===== config.mk =====
export PLATFORM = ihp-sg13g2
export DESIGN_NAME = ysyx_23060236_div_ctrl
export DESIGN_NICKNAME = d
export VERILOG_FILES = /design/src/rtl/ysyx_23060236_div_ctrl_pkg.sv /design/src/rtl/ysyx_23060236_div_ctrl_special.sv /design/src/rtl/ysyx_23060236_div_ctrl.sv
export SDC_FILE = /design/constraint.sdc
export NUM_CORES = 1
export LEC_CHECK = 0
export ABC_AREA = 1
export BUFFER_PORTS_ARGS = -buffer_cell sg13g2_buf_1
export CAP_MARGIN = 20
export CORE_MARGIN = 22
export CORE_UTILIZATION = 50
export DETAILED_ROUTE_END_ITERATION = 8
export HOLD_SLACK_MARGIN = 0.15
export PLACE_DENSITY = 0.79
export SYNTH_ARGS = -nofsm -noshare
export SYNTH_HDL_FRONTEND = slang
export SYNTH_SLANG_ARGS = --single-unit

===== constraint.sdc =====
create_clock -name clock -period 1.2 [get_ports clock]
set_input_delay 0.06 -clock clock [delete_from_list [all_inputs] [get_ports clock]]
set_output_delay 0.06 -clock clock [all_outputs]
set_load 0.05 [all_outputs]

===== src/rtl/ysyx_23060236_div_ctrl_pkg.sv =====
// ysyx_23060236_div_ctrl_pkg: op encodings, FSM states and constants shared by the divide controller
package ysyx_23060236_div_ctrl_pkg;
  localparam logic [1:0] OP_DIV  = 2'b00;
  localparam logic [1:0] OP_DIVU = 2'b01;
  localparam logic [1:0] OP_REM  = 2'b10;
  localparam logic [1:0] OP_REMU = 2'b11;
  localparam logic [2:0] S_IDLE  = 3'd0;
  localparam logic [2:0] S_ISSUE = 3'd1;
  localparam logic [2:0] S_WAIT  = 3'd2;
  localparam logic [2:0] S_DONE  = 3'd3;
  localparam logic [2:0] S_DRAIN = 3'd4;
  localparam logic [31:0] INT_MIN = 32'h8000_0000;
  localparam logic [31:0] ALL1    = 32'hFFFF_FFFF;
endpackage


===== src/rtl/ysyx_23060236_div_ctrl_special.sv =====
// ysyx_23060236_div_special: RV32M divide-by-zero and signed-overflow results, resolved without the divider
module ysyx_23060236_div_special
  import ysyx_23060236_div_ctrl_pkg::*;
(
  input  logic [31:0] src1_i,
  input  logic [31:0] src2_i,
  input  logic        sign_i,
  output logic        is_special_o,
  output logic [31:0] q_o,
  output logic [31:0] r_o
);
  logic dz, ovf;
  assign dz = src2_i == '0;
  assign ovf = sign_i & (src1_i == INT_MIN) & (src2_i == ALL1);
  assign is_special_o = dz | ovf;
  // Divide-by-zero wins over overflow.
  assign q_o = dz ? ALL1 : INT_MIN;
  assign r_o = dz ? src1_i : '0;
endmodule


===== src/rtl/ysyx_23060236_div_ctrl.sv =====
// ysyx_23060236_div_ctrl: sequences EXU divide ops onto the iterative divider with special-case and last-result cache
module ysyx_23060236_div_ctrl
  import ysyx_23060236_div_ctrl_pkg::*;
#(
  parameter int TAG_W    = 5,
  parameter bit CACHE_EN = 1'b1
) (
  input  logic             clock,
  input  logic             reset,
  input  logic             in_valid,
  output logic             in_ready,
  input  logic [1:0]       in_op,
  input  logic [31:0]      in_src1,
  input  logic [31:0]      in_src2,
  input  logic [TAG_W-1:0] in_tag,
  output logic             out_valid,
  input  logic             out_ready,
  output logic [31:0]      out_data,
  output logic [TAG_W-1:0] out_tag,
  input  logic             flush,
  output logic             div_valid,
  input  logic             div_ready,
  output logic             div_sign,
  output logic [31:0]      div1,
  output logic [31:0]      div2,
  input  logic [31:0]      div_res,
  input  logic [31:0]      div_rem,
  input  logic             div_outvalid
);
  logic [2:0] state_q, state_d;
  logic rem_q, sign_q, cvalid_q, csign_q;
  logic [31:0] src1_q, src2_q, res_q, c1_q, c2_q, cq_q, cr_q;
  logic [TAG_W-1:0] tag_q;
  logic in_sign, accept, is_special, hit, capture;
  logic [31:0] sp_q, sp_r, fast_res;
  assign in_sign = ~in_op[0];
  assign in_ready = (state_q == S_IDLE) & ~flush;
  assign accept = in_valid & in_ready;
  assign capture = (state_q == S_WAIT) & div_outvalid;
  ysyx_23060236_div_special u_special (
    .src1_i      (in_src1),
    .src2_i      (in_src2),
    .sign_i      (in_sign),
    .is_special_o(is_special),
    .q_o         (sp_q),
    .r_o         (sp_r)
  );
  assign hit = CACHE_EN & cvalid_q & (in_src1 == c1_q) & (in_src2 == c2_q) & (in_sign == csign_q);
  assign fast_res = is_special ? (in_op[1] ? sp_r : sp_q) : (in_op[1] ? cr_q : cq_q);
  always_comb begin
    state_d = state_q;
    case (state_q)
      S_IDLE:  if (accept) state_d = (is_special | hit) ? S_DONE : S_ISSUE;
      S_ISSUE: state_d = div_ready ? (flush ? S_DRAIN : S_WAIT) : (flush ? S_IDLE : S_ISSUE);
      S_WAIT:  state_d = div_outvalid ? (flush ? S_IDLE : S_DONE) : (flush ? S_DRAIN : S_WAIT);
      S_DONE:  if (flush | out_ready) state_d = S_IDLE;
      S_DRAIN: if (div_outvalid) state_d = S_IDLE;
      default: state_d = S_IDLE;
    endcase
  end
  // A completion that races a flush still refreshes the cache; only the result is dropped.
  always_ff @(posedge clock) begin
    if (reset) begin
      state_q  <= S_IDLE;
      cvalid_q <= 1'b0;
    end else begin
      state_q <= state_d;
      if (capture) cvalid_q <= 1'b1;
    end
    if (accept) begin
      rem_q  <= in_op[1];
      sign_q <= in_sign;
      src1_q <= in_src1;
      src2_q <= in_src2;
      tag_q  <= in_tag;
      res_q  <= fast_res;
    end
    if (capture) begin
      c1_q    <= src1_q;
      c2_q    <= src2_q;
      csign_q <= sign_q;
      cq_q    <= div_res;
      cr_q    <= div_rem;
      res_q   <= rem_q ? div_rem : div_res;
    end
  end
  assign out_valid = state_q == S_DONE;
  assign out_data = res_q;
  assign out_tag = tag_q;
  assign div_valid = state_q == S_ISSUE;
  assign div_sign = sign_q;
  assign div1 = src1_q;
  assign div2 = src2_q;
endmodule

; ---- After elaboration in Yosys (flattened, before gate mapping)
; Cells that the tools add are included.
[classes]
eq_ne = 12
mux = 18
bitwise = 13
n_reduce_logical = 4
[ops]
columns = cell, n
row1 = $mux W32, 7
row2 = $eq A32 B32 Y1, 2
row3 = $eq A32 B32 Y1 const B, 2
row4 = $logic_not A32 Y1, 1
row5 = $mux W31, 1
row6 = $mux W3, 6
row7 = $pmux W3 S5, 1
row8 = $and A1 B1 Y1, 8
row9 = $eq A3 B2 Y1 const B, 2
row10 = $mux W2, 2
row11 = $ne A2 B2 Y1 const B, 2
row12 = $eq A3 B1 Y1 const B, 1
row13 = $eq A3 B3 Y1 const B, 1
row14 = $logic_not A3 Y1, 1
row15 = $or A1 B1 Y1, 3
row16 = $reduce_and A3 Y1, 1
row17 = $ne A2 B1 Y1 const B, 1
row18 = $not A1 Y1, 2
row19 = $reduce_bool A2 Y1, 1
row20 = $eq A1 B1 Y1, 1
row21 = $mux W1, 1
[totals]
register_bits = 236
out_inout_bits = 105

; ---- Depth between registers and ports, before layout
; Gate-level depths: netlist of the first run.
[logic_depth]
ltp_word = 8
mapped_depth = 13
depth_no_buf = 12

; ---- Modules after synthesis
; Synthesis of the first run repeated with hierarchy kept, for this count alone.
[hier_totals]
cells_unflattened = 1406
area_unflattened_um2 = 23096.1
[by_module_without_submodules]
columns = mod, instances, cells_each, area_per_inst_um2, seq_area_each_um2
row1 = ysyx_23060236_div_ctrl, 1, 1255, 21684.5, 11561.4
row2 = ysyx_23060236_div_special, 1, 151, 1411.6, 0.0

; ---- Worst setup path before layout of the first run
; No wires, ideal clock.
[synth_path]
path_kind = register to register
from = register state_q[2]
to = register src1_q[19] (netlist: div1[19])
setup_time_ps = 127
arrival_ps = 1043
required_time_ps = 1073
path_slack_ps = 30
stages_incl_launch_ff = 8
period_less_slack_ps = 1170
path_cell_list = dfrbpq_1 -> nor3_2 -> and2_1 -> nand2_1 -> buf_4 -> buf_8 -> buf_4 -> o21ai_1
[synth_via]
elab_chain_len = 3
[synth_rtl]
columns = item, line
row1 = "start, declared", ysyx_23060236_div_ctrl.sv:30  ; logic [2:0] state_q, state_d;
row2 = "start signal, assigned", ysyx_23060236_div_ctrl.sv:67  ; state_q <= state_d;
row3 = $logic_not A3 Y1, ysyx_23060236_div_ctrl.sv:37  ; assign in_ready = (state_q == S_IDLE) & ~flush;
row4 = $and A1 B1 Y1, ysyx_23060236_div_ctrl.sv:37
row5 = via in_ready, ysyx_23060236_div_ctrl.sv:11  ; output logic in_ready,
row6 = $and A1 B1 Y1, ysyx_23060236_div_ctrl.sv:38  ; assign accept = in_valid & in_ready;
row7 = "end signal, assigned", ysyx_23060236_div_ctrl.sv:73  ; src1_q <= in_src1;
row8 = "end, declared", ysyx_23060236_div_ctrl.sv:32  ; logic [31:0] src1_q, src2_q, res_q, c1_q, c2_q, cq_q, cr_q;
; The timed path passes the listed nets, and every way through them passes these cells.
; A chain may end at the register's enable or synchronous reset.

; ---- Worst setup path in the final report of the first run
[layout_path]
from = input port div_outvalid
to = register state_q[0]
[layout_via]
elab_chain_len = 2
word_cells_on_any_way = 4
cone_classes = eq/ne (1) / mux (2) / reduce/logical (1)
[layout_rtl]
columns = item, line
row1 = "start, declared", ysyx_23060236_div_ctrl.sv:28  ; input logic div_outvalid
row2 = $mux W3 or $ne A2 B2 Y1 (tied branches), --
row3 = $pmux W3 S5 or $reduce_and A3 Y1 (tied branches), --
; Several ways; a longest one is shown, not always the timed one.

==> results of run 1 <==
## flip-flops by register name, indices dropped and copies added (netlist names), 3 cells and up
name and flops:
c2_q 32, state_q 3, c1_q 32, out_data 32, out_tag 5, cq_q 32
div1 32, div2 32, cr_q 32
## worst max-delay path, cell delays in order
cell           delay, ns
dlygate4sd3_1       0.36
buf_1               0.09
inv_1               0.05
dlygate4sd3_1       0.38
nand4_1             0.16
nand2_1             0.12
or2_1               0.12
a21oi_1             0.05
## cell type report
cell class	instances	area, um^2
inverters	125	745.7
flip-flops and latches	236	11570
repair buffers	662	7602
clock inverters	1	10.89
multi-input cells	981	9459
fillers	1899	12250
tie cells	236	1713
clock buffers	41	1664
## power breakdown
| group | internal (mW) | switching (mW) | total [mW] |
|---|---|---|---|
| clock network | 4.43 | 2.45 | 6.88 |
| logic | 4.73 | 7.34 | 12.1 |
| registers | 15.7 | 1.54 | 17.3 |
| total | 24.9 | 11.3 | 36.2 |
## final timing paths
kind / startpoint / end / cells after the start
worst max-delay path: div_outvalid / state_q[0]$_SDFFE_PP0P_ / 8
worst min register to register: out_data[22]$_DFFE_PP_ / out_data[22]$_DFFE_PP_ / 2
worst max register to register: state_q[2]$_SDFFE_PP0P_ / out_data[11]$_DFFE_PP_ / 10
worst min-delay path: in_src1[13] / div1[13]$_DFFE_PP_ / 4
## placed cells by master, fill, tap and decap left out, drive strengths merged
cell           n
a21oi        134
a22oi          2
and2           1
buf          566
dfrbpq       236
dlygate4sd2    1
dlygate4sd3  136
inv          126
mux2          84
nand2        304
nand2b         5
nand3         19
nand4         12
nor2         149
nor2b         34
nor3          49
nor4           1
o21ai        164
or2            1
tiehi        236
xnor2         14
xor2           8
## per-layer routing
layer | routed length (um) | share of wire | track usage
Metal5 | 37 | 0.00058 | 0
Metal4 | 4828 | 0.075 | 0.01804
Metal3 | 26160 | 0.41 | 0.1811
Metal2 | 33140 | 0.52 | 0.3110
## through the flow
step	setup TNS [ns]	utilization	instances
3_3_place_gp	-6.785	0.6160	2097
3_5_place_dp	-8.639	0.6161	2098
4_1_cts	-0.001796	0.7086	2283
5_1_grt	-0.5287	0.7278	2282
2_1_floorplan	0	-	1655
6_report	-0.02327	0.7278	2282
## cells by family after synthesis
kind of cell,synth area share
simple gates,0.2057
compound gates,0.1204
flops,0.5107
buf+inv,0.08150
mux,0.06732
xor+xnor,0.01410
other cells,0.0003206
## repair_timing
action                     4_1_cts  5_1_grt
resized for setup               37      123
hold endpoints to repair       165        1
setup buffers                    6        6
setup endpoints to repair      118      185
hold buffers                   137        1
pin swaps                        6       26
==> flow_results.xml, run 1 <==
<?xml version="1.0" encoding="UTF-8"?>
<metrics>
  <group name="die">
    <metric name="fp.coreArea" unit="um^2">45010</metric>
    <metric name="io-pin-count" unit="">247</metric>
    <metric name="tap_cells" unit="">0</metric>
    <metric name="die-area" unit="um^2">65940</metric>
    <metric name="initial_utilization" unit="">0.5030</metric>
    <metric name="rows" unit="">56</metric>
    <metric name="die_x" unit="um">256.8</metric>
    <metric name="die_h" unit="um">256.8</metric>
  </group>
  <group name="clocking">
    <metric name="cts_root_buf" unit="">buf_8</metric>
    <metric name="worst_setup_hold_path_clk_slew" unit="ns">0.03</metric>
    <metric name="clk_latency" unit="ns">0.30</metric>
    <metric name="cts_htree_levels" unit="">3</metric>
    <metric name="clock_sinks" unit="">236</metric>
    <metric name="max-clock-path-buffers" unit="">3</metric>
    <metric name="cts_tree" unit="">done</metric>
    <metric name="cts_buffers" unit="">39</metric>
  </group>
  <group name="worst_setup_path">
    <metric name="worstSetupPathType" unit="">input pin to flip-flop</metric>
    <metric name="timing.reg2reg.setup_slack" unit="ns">0.01</metric>
    <metric name="crit_required" unit="ns">1.36</metric>
    <metric name="worst_setup_path_end_kind" unit="">flip-flop</metric>
    <metric name="critPathMaxFanout" unit="">3</metric>
    <metric name="crit_path_arrival_time" unit="ns">1.38</metric>
    <metric name="setup.worst_path.start_class" unit="">input pin</metric>
  </group>
  <group name="place">
    <metric name="post_place_setup_slack" unit="ns">-0.2363</metric>
    <metric name="placed_area" unit="um^2">27730</metric>
    <metric name="port-buffer-count" unit="">246</metric>
    <metric name="place_congestion" unit="">0.5485</metric>
    <metric name="dpl.hpwl" unit="mm">46.84</metric>
  </group>
  <group name="sta">
    <metric name="maxClockFrequency" unit="MHz">819.3</metric>
    <metric name="period_share" unit="">1.017</metric>
    <metric name="worst_slew_margin_rel" unit="">0.8728</metric>
    <metric name="report.final.setup_viol" unit="">2</metric>
    <metric name="maxSlewViolCount" unit="">0</metric>
    <metric name="tightestPinTransition" unit="ns">0.3189</metric>
    <metric name="finalHoldWorstSlack" unit="ns">0.1517</metric>
    <metric name="postLayoutSetupSlackWorst" unit="ns">-0.02049</metric>
    <metric name="count_of_endpoints_failing_hold_in_the_final_timing_report" unit="">0</metric>
    <metric name="fin_worst_skew" unit="ns">0.008656</metric>
    <metric name="grt_setup_unrepaired" unit="">true</metric>
    <metric name="finalCriticalPeriod" unit="ns">1.220</metric>
    <metric name="drv_fanout" unit="">0</metric>
  </group>
  <group name="yosys">
    <metric name="yosys-top-cells-count" unit="">303 x nand2_1, 236 x dfrbpq_1, 164 x o21ai_1</metric>
    <metric name="syn_area" unit="um^2">22640</metric>
    <metric name="post_synth_main_area_contributors" unit="">dfrbpq_1 51%, nand2_1 9.7%, mux2_1 6.7%</metric>
    <metric name="synth_top_area_share" unit="">0.5107</metric>
    <metric name="yosys.cell_count.top_type" unit="">nand2_1</metric>
    <metric name="ys.warnings.count" unit="">1</metric>
    <metric name="synth_ff_type" unit="">dfrbpq_1</metric>
    <metric name="distinct_cell_type_count_after_synthesis" unit="">30</metric>
    <metric name="synth_top_area_cell" unit="">dfrbpq_1</metric>
    <metric name="seq_area_frac_synth" unit="">0.5107</metric>
    <metric name="postSynthAreaPerCell" unit="um^2">15.94</metric>
    <metric name="synth_seq_cells" unit="">236</metric>
    <metric name="syn_inst" unit="">1420</metric>
  </group>
  <group name="job">
    <metric name="drv_cap" unit="">0</metric>
  </group>
  <group name="grt">
    <metric name="wire_length_of_the_first_global_routing_pass" unit="mm">92.45</metric>
    <metric name="globalRouteOverflowTotal" unit="">0</metric>
    <metric name="maximum_number_of_pins_on_one_net_before_global_route_repair" unit="">9</metric>
    <metric name="number_of_global_route_vias_before_repair" unit="">12781</metric>
    <metric name="antenna_found_initial" unit="">0</metric>
    <metric name="global_route.usage.total" unit="">0.1234</metric>
  </group>
  <group name="pwr">
    <metric name="power.density_cell_area" unit="nW/um^2">1106</metric>
    <metric name="p_leak" unit="nW">1065</metric>
    <metric name="vdd_ir_drop_max" unit="mV">56.51</metric>
    <metric name="report.power.total" unit="mW">36.23</metric>
  </group>
  <group name="cells_and_area">
    <metric name="finalInstanceArea" unit="um^2">32760</metric>
    <metric name="final_layout_size_suffix_gt1_frac" unit="">0.1231</metric>
    <metric name="area.growth.synth_to_final" unit="%">44.70</metric>
    <metric name="antenna_cells" unit="">0</metric>
    <metric name="nNetsFinal" unit="">2423</metric>
  </group>
  <group name="drt">
    <metric name="detail_route.iter0.violations" unit="">1021</metric>
    <metric name="routed_wl" unit="mm">64.17</metric>
    <metric name="vias_per_cell" unit="">5.600</metric>
    <metric name="route.antenna.remaining_nets" unit="">0</metric>
    <metric name="wire_per_inst" unit="um">28.12</metric>
    <metric name="vias" unit="">12780</metric>
    <metric name="drt_drc_violations_left" unit="">0</metric>
    <metric name="detail_route.first_pass.iterations" unit="">5</metric>
  </group>
  <group name="min_path">
    <metric name="hp-class" unit="">input pin to flip-flop</metric>
  </group>
  <group name="run_status">
    <metric name="outcome" unit="">finished with violations</metric>
    <metric name="failed_checks" unit="">setup timing</metric>
  </group>
</metrics>
Note: power is estimated with default switching activity, not from simulation.
==> run 2, diff against run 1 <==
--- a/config.mk
+++ b/config.mk
@@ -9,10 +9,11 @@
 export BUFFER_PORTS_ARGS = -buffer_cell sg13g2_buf_1
 export CAP_MARGIN = 20
 export CORE_MARGIN = 22
-export CORE_UTILIZATION = 50
+export CORE_UTILIZATION = 57
 export DETAILED_ROUTE_END_ITERATION = 8
 export HOLD_SLACK_MARGIN = 0.15
-export PLACE_DENSITY = 0.79
+export PLACE_DENSITY = 0.88
 export SYNTH_ARGS = -nofsm -noshare
 export SYNTH_HDL_FRONTEND = slang
 export SYNTH_SLANG_ARGS = --single-unit
+export TNS_END_PERCENT = 100
==> flow_results.xml, run 2 (same netlist as run 1, synthesis figures left out) <==
<?xml version="1.0" encoding="UTF-8"?>
<metrics>
  <group name="pwr">
    <metric name="p_leak" unit="nW">746.1</metric>
    <metric name="switching_power" unit="mW">12.07</metric>
    <metric name="power.density_cell_area" unit="nW/um^2">1132</metric>
    <metric name="vdd_ir_drop_max" unit="mV">32.85</metric>
    <metric name="cell_internal_pwr" unit="mW">25.04</metric>
    <metric name="report.power.total" unit="mW">37.11</metric>
    <metric name="switching_share" unit="">0.3251</metric>
    <metric name="power.combinational.fraction" unit="">0.343</metric>
    <metric name="power_frac_clock" unit="">0.187</metric>
    <metric name="share_seq_of_total_power" unit="">0.470</metric>
  </group>
  <group name="cells_and_area">
    <metric name="layoutNonFillerInstCount" unit="">2278</metric>
    <metric name="antenna_cells" unit="">0</metric>
    <metric name="final_layout_size_suffix_gt1_frac" unit="">0.1317</metric>
    <metric name="most-common-layout-cells" unit="">396 x buf_1, 282 x nand2_1, 236 x tiehi</metric>
    <metric name="mostFrequentLayoutCell" unit="">buf_1</metric>
    <metric name="nNetsFinal" unit="">2419</metric>
    <metric name="num-fill-cells" unit="">1188</metric>
    <metric name="area.growth.synth_to_final" unit="%">44.75</metric>
  </group>
  <group name="die">
    <metric name="io-pin-count" unit="">247</metric>
    <metric name="die-area" unit="um^2">59190</metric>
    <metric name="tap_cells" unit="">0</metric>
    <metric name="die_x" unit="um">243.3</metric>
    <metric name="initial_utilization" unit="">0.5782</metric>
    <metric name="rows" unit="">52</metric>
    <metric name="fp.coreArea" unit="um^2">39150</metric>
    <metric name="die_h" unit="um">243.3</metric>
  </group>
  <group name="place">
    <metric name="dpl.cell_count" unit="">2098</metric>
    <metric name="port-buffer-count" unit="">246</metric>
    <metric name="place_congestion" unit="">0.5593</metric>
    <metric name="dpl.hpwl" unit="mm">47.34</metric>
  </group>
  <group name="sta">
    <metric name="finalCriticalPeriod" unit="ns">1.285</metric>
    <metric name="finalHoldWorstSlack" unit="ns">0.1853</metric>
    <metric name="maxSlewViolCount" unit="">0</metric>
    <metric name="postLayoutSetupSlackWorst" unit="ns">-0.08474</metric>
    <metric name="count_of_endpoints_failing_hold_in_the_final_timing_report" unit="">0</metric>
    <metric name="tightestPinTransition" unit="ns">0.2916</metric>
    <metric name="grt_setup_unrepaired" unit="">true</metric>
    <metric name="maxClockFrequency" unit="MHz">778.4</metric>
    <metric name="period_share" unit="">1.071</metric>
    <metric name="fin_worst_skew" unit="ns">0.007619</metric>
    <metric name="drv_fanout" unit="">0</metric>
    <metric name="worst_slew_margin_rel" unit="">0.8837</metric>
    <metric name="report.final.setup_viol" unit="">11</metric>
  </group>
  <group name="drt">
    <metric name="vias_per_cell" unit="">6.167</metric>
    <metric name="detail_route.iter0.violations" unit="">1356</metric>
    <metric name="route.antenna.remaining_nets" unit="">0</metric>
    <metric name="detail_route.first_pass.iterations" unit="">5</metric>
    <metric name="drt_drc_violations_left" unit="">0</metric>
    <metric name="vias" unit="">14049</metric>
    <metric name="routed_wl" unit="mm">73.29</metric>
    <metric name="wire_per_inst" unit="um">32.17</metric>
  </group>
  <group name="worst_setup_path">
    <metric name="worst_flop_to_flop_path_endpoint" unit="">out_data[12]$_DFFE_PP_</metric>
    <metric name="setup.worst_path.start_class" unit="">input pin</metric>
    <metric name="timing.reg2reg.worst_path_depth" unit="">10</metric>
    <metric name="crit_required" unit="ns">1.37</metric>
    <metric name="timing.reg2reg.setup_slack" unit="ns">-0.03</metric>
    <metric name="worst_setup_path_end_kind" unit="">flip-flop</metric>
    <metric name="slowest_delay" unit="ns">0.37</metric>
    <metric name="rr_startpoint" unit="">state_q[2]$_SDFFE_PP0P_</metric>
    <metric name="worstSetupEndpoint" unit="">state_q[1]$_SDFFE_PP0P_</metric>
    <metric name="crit_path_top_delay_cell" unit="">dlygate4sd3_1</metric>
    <metric name="critPathMostFrequentCell" unit="">nand2_1</metric>
    <metric name="crit_path_arrival_time" unit="ns">1.45</metric>
    <metric name="worstSetupStartpoint" unit="">in_src2[29]</metric>
    <metric name="critPathMaxFanout" unit="">3</metric>
    <metric name="crit_path_cell_trace" unit="">buf_1 &gt; inv_2 &gt; dlygate4sd3_1 &gt; buf_1 &gt; o21ai_1 &gt; nor2_2 &gt; nand2_1 &gt; nor2_1 &gt; nand2_1 &gt; nor2_1 &gt; nand2_1 &gt; nand2_1 &gt; nand2_1 &gt; a21oi_1</metric>
    <metric name="worstSetupPathType" unit="">input pin to flip-flop</metric>
  </group>
  <group name="job">
    <metric name="drv_cap" unit="">0</metric>
  </group>
  <group name="clocking">
    <metric name="cts_htree_levels" unit="">3</metric>
    <metric name="cts_tree" unit="">done</metric>
    <metric name="cts_root_buf" unit="">buf_8</metric>
    <metric name="max-clock-path-buffers" unit="">3</metric>
    <metric name="worst_setup_hold_path_clk_slew" unit="ns">0.03</metric>
    <metric name="clk_latency" unit="ns">0.29</metric>
    <metric name="cts_buffers" unit="">39</metric>
    <metric name="clock_sinks" unit="">236</metric>
  </group>
  <group name="grt">
    <metric name="number_of_global_route_vias_before_repair" unit="">13305</metric>
    <metric name="maximum_number_of_pins_on_one_net_before_global_route_repair" unit="">9</metric>
    <metric name="global_route.usage.total" unit="">0.1503</metric>
    <metric name="wire_length_of_the_first_global_routing_pass" unit="mm">100.9</metric>
    <metric name="globalRouteOverflowTotal" unit="">0</metric>
    <metric name="antenna_found_initial" unit="">0</metric>
  </group>
  <group name="min_path">
    <metric name="hp-class" unit="">input pin to flip-flop</metric>
  </group>
  <group name="run_status">
    <metric name="failed_checks" unit="">setup timing</metric>
    <metric name="outcome" unit="">finished with violations</metric>
  </group>
</metrics>
==> run 2: timing repair <==
item,4_1_cts,5_1_grt
hold buffers,136,4
gates resized for setup,52,144
pin swaps,3,40
endpoints found under the setup margin,66,182
endpoints found under the hold margin,164,4
setup buffers,5,9
==> run 2: metal layers <==
metal	vias to the layer above	GRT usage	wire, um
Metal5	-	0	95
Metal4	18	0.03089	8785
Metal3	994	0.2028	28020
Metal2	6728	0.3928	36380
Metal1	6309	-	-
==> run 2: final cells by class <==
type / instances / area [um^2] / share of cell area
clock buffer: 41 / 1664 / 0.05077
clock inverter: 1 / 10.89 / 0.0003322
inverter: 125 / 749.3 / 0.02287
multi-input combinational: 981 / 9513 / 0.2903
sequential: 236 / 11570 / 0.3529
tie: 236 / 1713 / 0.05226
timing repair buffer: 658 / 7557 / 0.2306
==> run 2: stage by stage <==
| step | worst slack (ns) | TNS [ns] | cell area [um^2] | util |
|---|---|---|---|---|
| CTS | -0.02819 | -0.1346 | 31900 | 0.8147 |
| finish | -0.08474 | -0.2581 | 32770 | 0.8370 |
| detailed placement | -0.2356 | -5.973 | 27720 | 0.7080 |
| global placement | -0.2180 | -5.636 | 27710 | 0.7076 |
| floorplan | 0.03040 | 0 | 24350 | - |
| global route | -0.1293 | -2.236 | 32770 | 0.8370 |
==> run 2: critical path, delay by kind of cell <==
| family | cells | cell delay [ns] |
|---|---|---|
| and+or+nand+nor | 8 | 0.61 |
| buffers and inverters | 4 | 0.60 |
| AOI/OAI and AO/OA | 2 | 0.19 |
==> run 2: power by group through the flow <==
| stage | Sequential, mW | Clock, mW | Combinational, mW |
|---|---|---|---|
| floorplan | 19.4 | 0 | 4.92 |
| global placement | 17.1 | 0 | 10.3 |
| detailed placement | 17.3 | 0 | 10.7 |
| CTS | 17.2 | 6.81 | 11.3 |
| global route | 17.7 | 7.13 | 13.5 |
| finish | 17.5 | 6.93 | 12.7 |
==> run 2: worst min-delay path by stage <==
stage,endpoint,slack [ns],startpoint,cells past startpoint
after floorplan,cvalid_q$_SDFFE_PP0P_,0.11,reset,1
after global placement,cvalid_q$_SDFFE_PP0P_,0.22,reset,2
after detailed placement,state_q[2]$_SDFFE_PP0P_,0.22,reset,2
after CTS,state_q[2]$_SDFFE_PP0P_,0.006,div_outvalid,4
after global routing,div1[21]$_DFFE_PP_,0.17,in_src1[21],3
final,out_data[8]$_DFFE_PP_,0.19,in_src1[8],5
==> run 3, diff against run 2 <==
--- a/config.mk
+++ b/config.mk
@@ -8,8 +8,10 @@
 export ABC_AREA = 1
 export BUFFER_PORTS_ARGS = -buffer_cell sg13g2_buf_1
 export CAP_MARGIN = 20
+export CELL_PAD_IN_SITES_DETAIL_PLACEMENT = 0
+export CELL_PAD_IN_SITES_GLOBAL_PLACEMENT = 1
 export CORE_MARGIN = 22
-export CORE_UTILIZATION = 57
+export CORE_UTILIZATION = 45
 export DETAILED_ROUTE_END_ITERATION = 8
 export HOLD_SLACK_MARGIN = 0.15
 export PLACE_DENSITY = 0.88
==> constraint.sdc (replaced) <==
create_clock -name clock -period 1.3 [get_ports clock]
set_input_delay 0.065 -clock clock [delete_from_list [all_inputs] [get_ports clock]]
set_output_delay 0.065 -clock clock [all_outputs]
set_load 0.05 [all_outputs]
==> flow_results.xml, run 3 (same netlist as run 1, synthesis figures left out) <==
<?xml version="1.0" encoding="UTF-8"?>
<metrics>
  <group name="clocking">
    <metric name="max-clock-path-buffers" unit="">3</metric>
    <metric name="cts_htree_levels" unit="">3</metric>
    <metric name="cts_buffers" unit="">39</metric>
    <metric name="worst_setup_hold_path_clk_slew" unit="ns">0.03</metric>
    <metric name="clock_sinks" unit="">236</metric>
    <metric name="clk_latency" unit="ns">0.30</metric>
    <metric name="cts_tree" unit="">done</metric>
    <metric name="cts_root_buf" unit="">buf_8</metric>
  </group>
  <group name="drt">
    <metric name="routed_wl" unit="mm">58.50</metric>
    <metric name="route.antenna.remaining_nets" unit="">0</metric>
    <metric name="detail_route.first_pass.iterations" unit="">6</metric>
    <metric name="drt_drc_violations_left" unit="">0</metric>
    <metric name="vias" unit="">11934</metric>
    <metric name="detail_route.iter0.violations" unit="">520</metric>
    <metric name="vias_per_cell" unit="">5.299</metric>
    <metric name="wire_per_inst" unit="um">25.98</metric>
  </group>
  <group name="worst_setup_path">
    <metric name="crit_required" unit="ns">1.46</metric>
    <metric name="rr_startpoint" unit="">state_q[2]$_SDFFE_PP0P_</metric>
    <metric name="setup.worst_path.start_class" unit="">input pin</metric>
    <metric name="worstSetupPathType" unit="">input pin to flip-flop</metric>
    <metric name="critPathMaxFanout" unit="">7</metric>
    <metric name="crit_path_arrival_time" unit="ns">1.45</metric>
    <metric name="worst_setup_path_end_kind" unit="">flip-flop</metric>
    <metric name="timing.reg2reg.setup_slack" unit="ns">0.08</metric>
    <metric name="worst_flop_to_flop_path_endpoint" unit="">out_data[26]$_DFFE_PP_</metric>
    <metric name="worstSetupStartpoint" unit="">in_src1[7]</metric>
    <metric name="timing.reg2reg.worst_path_depth" unit="">10</metric>
  </group>
  <group name="min_path">
    <metric name="hp-class" unit="">input pin to flip-flop</metric>
    <metric name="holdPathStages" unit="">5</metric>
    <metric name="holdPathEnd" unit="">div2[13]$_DFFE_PP_</metric>
    <metric name="startpoint_of_the_lowest_slack_hold_path" unit="">in_src2[13]</metric>
  </group>
  <group name="die">
    <metric name="tap_cells" unit="">0</metric>
    <metric name="fp.coreArea" unit="um^2">49990</metric>
    <metric name="rows" unit="">59</metric>
    <metric name="die_h" unit="um">268.3</metric>
    <metric name="io-pin-count" unit="">247</metric>
    <metric name="die_x" unit="um">268.3</metric>
    <metric name="die-area" unit="um^2">71980</metric>
    <metric name="initial_utilization" unit="">0.4529</metric>
  </group>
  <group name="run_status">
    <metric name="outcome" unit="">finished clean</metric>
  </group>
  <group name="pwr">
    <metric name="p_leak" unit="nW">1370</metric>
    <metric name="vdd_ir_drop_max" unit="mV">33.04</metric>
    <metric name="power.density_cell_area" unit="nW/um^2">1017</metric>
    <metric name="switching_power" unit="mW">9.853</metric>
    <metric name="power_frac_clock" unit="">0.195</metric>
    <metric name="switching_share" unit="">0.3048</metric>
    <metric name="cell_internal_pwr" unit="mW">22.48</metric>
    <metric name="power.combinational.fraction" unit="">0.314</metric>
    <metric name="share_seq_of_total_power" unit="">0.491</metric>
  </group>
  <group name="place">
    <metric name="place_congestion" unit="">0.5563</metric>
    <metric name="port-buffer-count" unit="">246</metric>
    <metric name="post_place_setup_slack" unit="ns">-0.1791</metric>
    <metric name="dpl.hpwl" unit="mm">47.01</metric>
  </group>
  <group name="grt">
    <metric name="wire_length_of_the_first_global_routing_pass" unit="mm">87.23</metric>
    <metric name="antenna_found_initial" unit="">0</metric>
    <metric name="global_route.usage.total" unit="">0.1050</metric>
    <metric name="globalRouteOverflowTotal" unit="">0</metric>
    <metric name="maximum_number_of_pins_on_one_net_before_global_route_repair" unit="">9</metric>
    <metric name="number_of_global_route_vias_before_repair" unit="">12250</metric>
  </group>
  <group name="sta">
    <metric name="grt_setup_unrepaired" unit="">true</metric>
    <metric name="tightestPinTransition" unit="ns">0.3226</metric>
    <metric name="fin_worst_skew" unit="ns">0.007894</metric>
    <metric name="count_of_endpoints_failing_hold_in_the_final_timing_report" unit="">0</metric>
    <metric name="finalCriticalPeriod" unit="ns">1.285</metric>
    <metric name="period_share" unit="">0.9888</metric>
    <metric name="drv_fanout" unit="">0</metric>
    <metric name="final.setup.tns" unit="ns">0</metric>
    <metric name="maxClockFrequency" unit="MHz">777.9</metric>
    <metric name="worst_slew_margin_rel" unit="">0.8713</metric>
    <metric name="report.final.setup_viol" unit="">0</metric>
    <metric name="postLayoutSetupSlackWorst" unit="ns">0.01457</metric>
    <metric name="maxSlewViolCount" unit="">0</metric>
  </group>
  <group name="cells_and_area">
    <metric name="most-common-layout-cells" unit="">405 x buf_1, 294 x nand2_1, 236 x tiehi</metric>
    <metric name="layout.core_utilization" unit="">0.6358</metric>
    <metric name="num-fill-cells" unit="">2539</metric>
    <metric name="mostFrequentLayoutCell" unit="">buf_1</metric>
    <metric name="antenna_cells" unit="">0</metric>
    <metric name="area.growth.synth_to_final" unit="%">40.39</metric>
    <metric name="nNetsFinal" unit="">2393</metric>
    <metric name="seq_area" unit="um^2">11560</metric>
    <metric name="final_layout_size_suffix_gt1_frac" unit="">0.09769</metric>
    <metric name="area_taken_by_multi_input_logic_gates" unit="um^2">9335</metric>
  </group>
  <group name="job">
    <metric name="drv_cap" unit="">0</metric>
  </group>
</metrics>
[run 3: cell types whose count changed in the layout (fill, tap and decap cells not counted), moves of 6 or more]
cell	before	now
dlygate4sd2_1	6	0
a21oi_1	113	130
dlygate4sd3_1	132	138
nand2_2	22	10
nor2_2	19	7
a21oi_2	21	4
buf_2	38	29
buf_16	43	34
nor2_1	130	142
buf_8	65	50
nand2_1	282	294
buf_1	396	405
[run 3: worst max path at each step]
stage                                    to  slack [ns]  cells past startpoint
floorplan                div1[19]$_DFFE_PP_        0.13                      7
global placement     out_data[10]$_DFFE_PP_       -0.14                      9
detailed placement   out_data[10]$_DFFE_PP_       -0.18                      9
CTS                 state_q[1]$_SDFFE_PP0P_       0.004                      9
global route        state_q[1]$_SDFFE_PP0P_       -0.03                     15
finish               out_data[27]$_DFFE_PP_        0.01                     12
[run 3: power by group through the flow]
stage,Clock (mW),Sequential [mW],Combinational [mW]
global route,6.62,16.1,11.0
global placement,0,15.8,9.55
CTS,6.35,15.9,10.0
finish,6.30,15.9,10.2
detailed placement,0,16.0,9.73
floorplan,0,17.9,4.54
[run 3: worst max-delay path: stages]
cell           delay [ns]
dlygate4sd3_1        0.37
buf_1                0.08
nor2_1               0.10
nand2b_1             0.14
nor2_1               0.09
nor2b_2              0.13
buf_8                0.10
buf_8                0.07
buf_8                0.08
nor3_2               0.03
o21ai_1              0.12
nand2_1              0.07
[run 3: layer usage]
metal   track usage  wire length [um]  up-vias
Metal1            -                 -     6266
Metal2       0.2597             30390     5352
Metal3       0.1674             25970      316
Metal4     0.003062              2140        0
Metal5            0                 0        -
[run 3: final cells by class]
cell class,count,share of cell area
sequential,236,0.3638
multi-input combinational,981,0.2937
timing repair buffer,632,0.2127
tie,236,0.05389
clock buffer,41,0.05235
inverter,125,0.02323
clock inverter,1,0.0003425
[run 3: metrics by stage]
| step | hold WS, ns | area, um^2 | power [mW] | cells |
|---|---|---|---|---|
| final | 0.1634 | 31780 | 32.33 | 2252 |
| after global routing | 0.1752 | 31780 | 33.78 | 2252 |
| after CTS | 0.1503 | 31540 | 32.26 | 2255 |
| after detailed placement | 0.2158 | 27600 | 25.68 | 2075 |
| after global placement | 0.2224 | 27600 | 25.38 | 2075 |
| after floorplan | 0.1177 | 24350 | 22.42 | 1655 |
[run 3: what timing repair did]
action | CTS | global route
gates resized for setup | 5 | 44
cloned | 0 | 0
setup buffers | 0 | 2
hold buffers | 138 | 1
pin swaps | 2 | 4
endpoints found under the hold margin | 166 | 1
endpoints found under the setup margin | 28 | 66
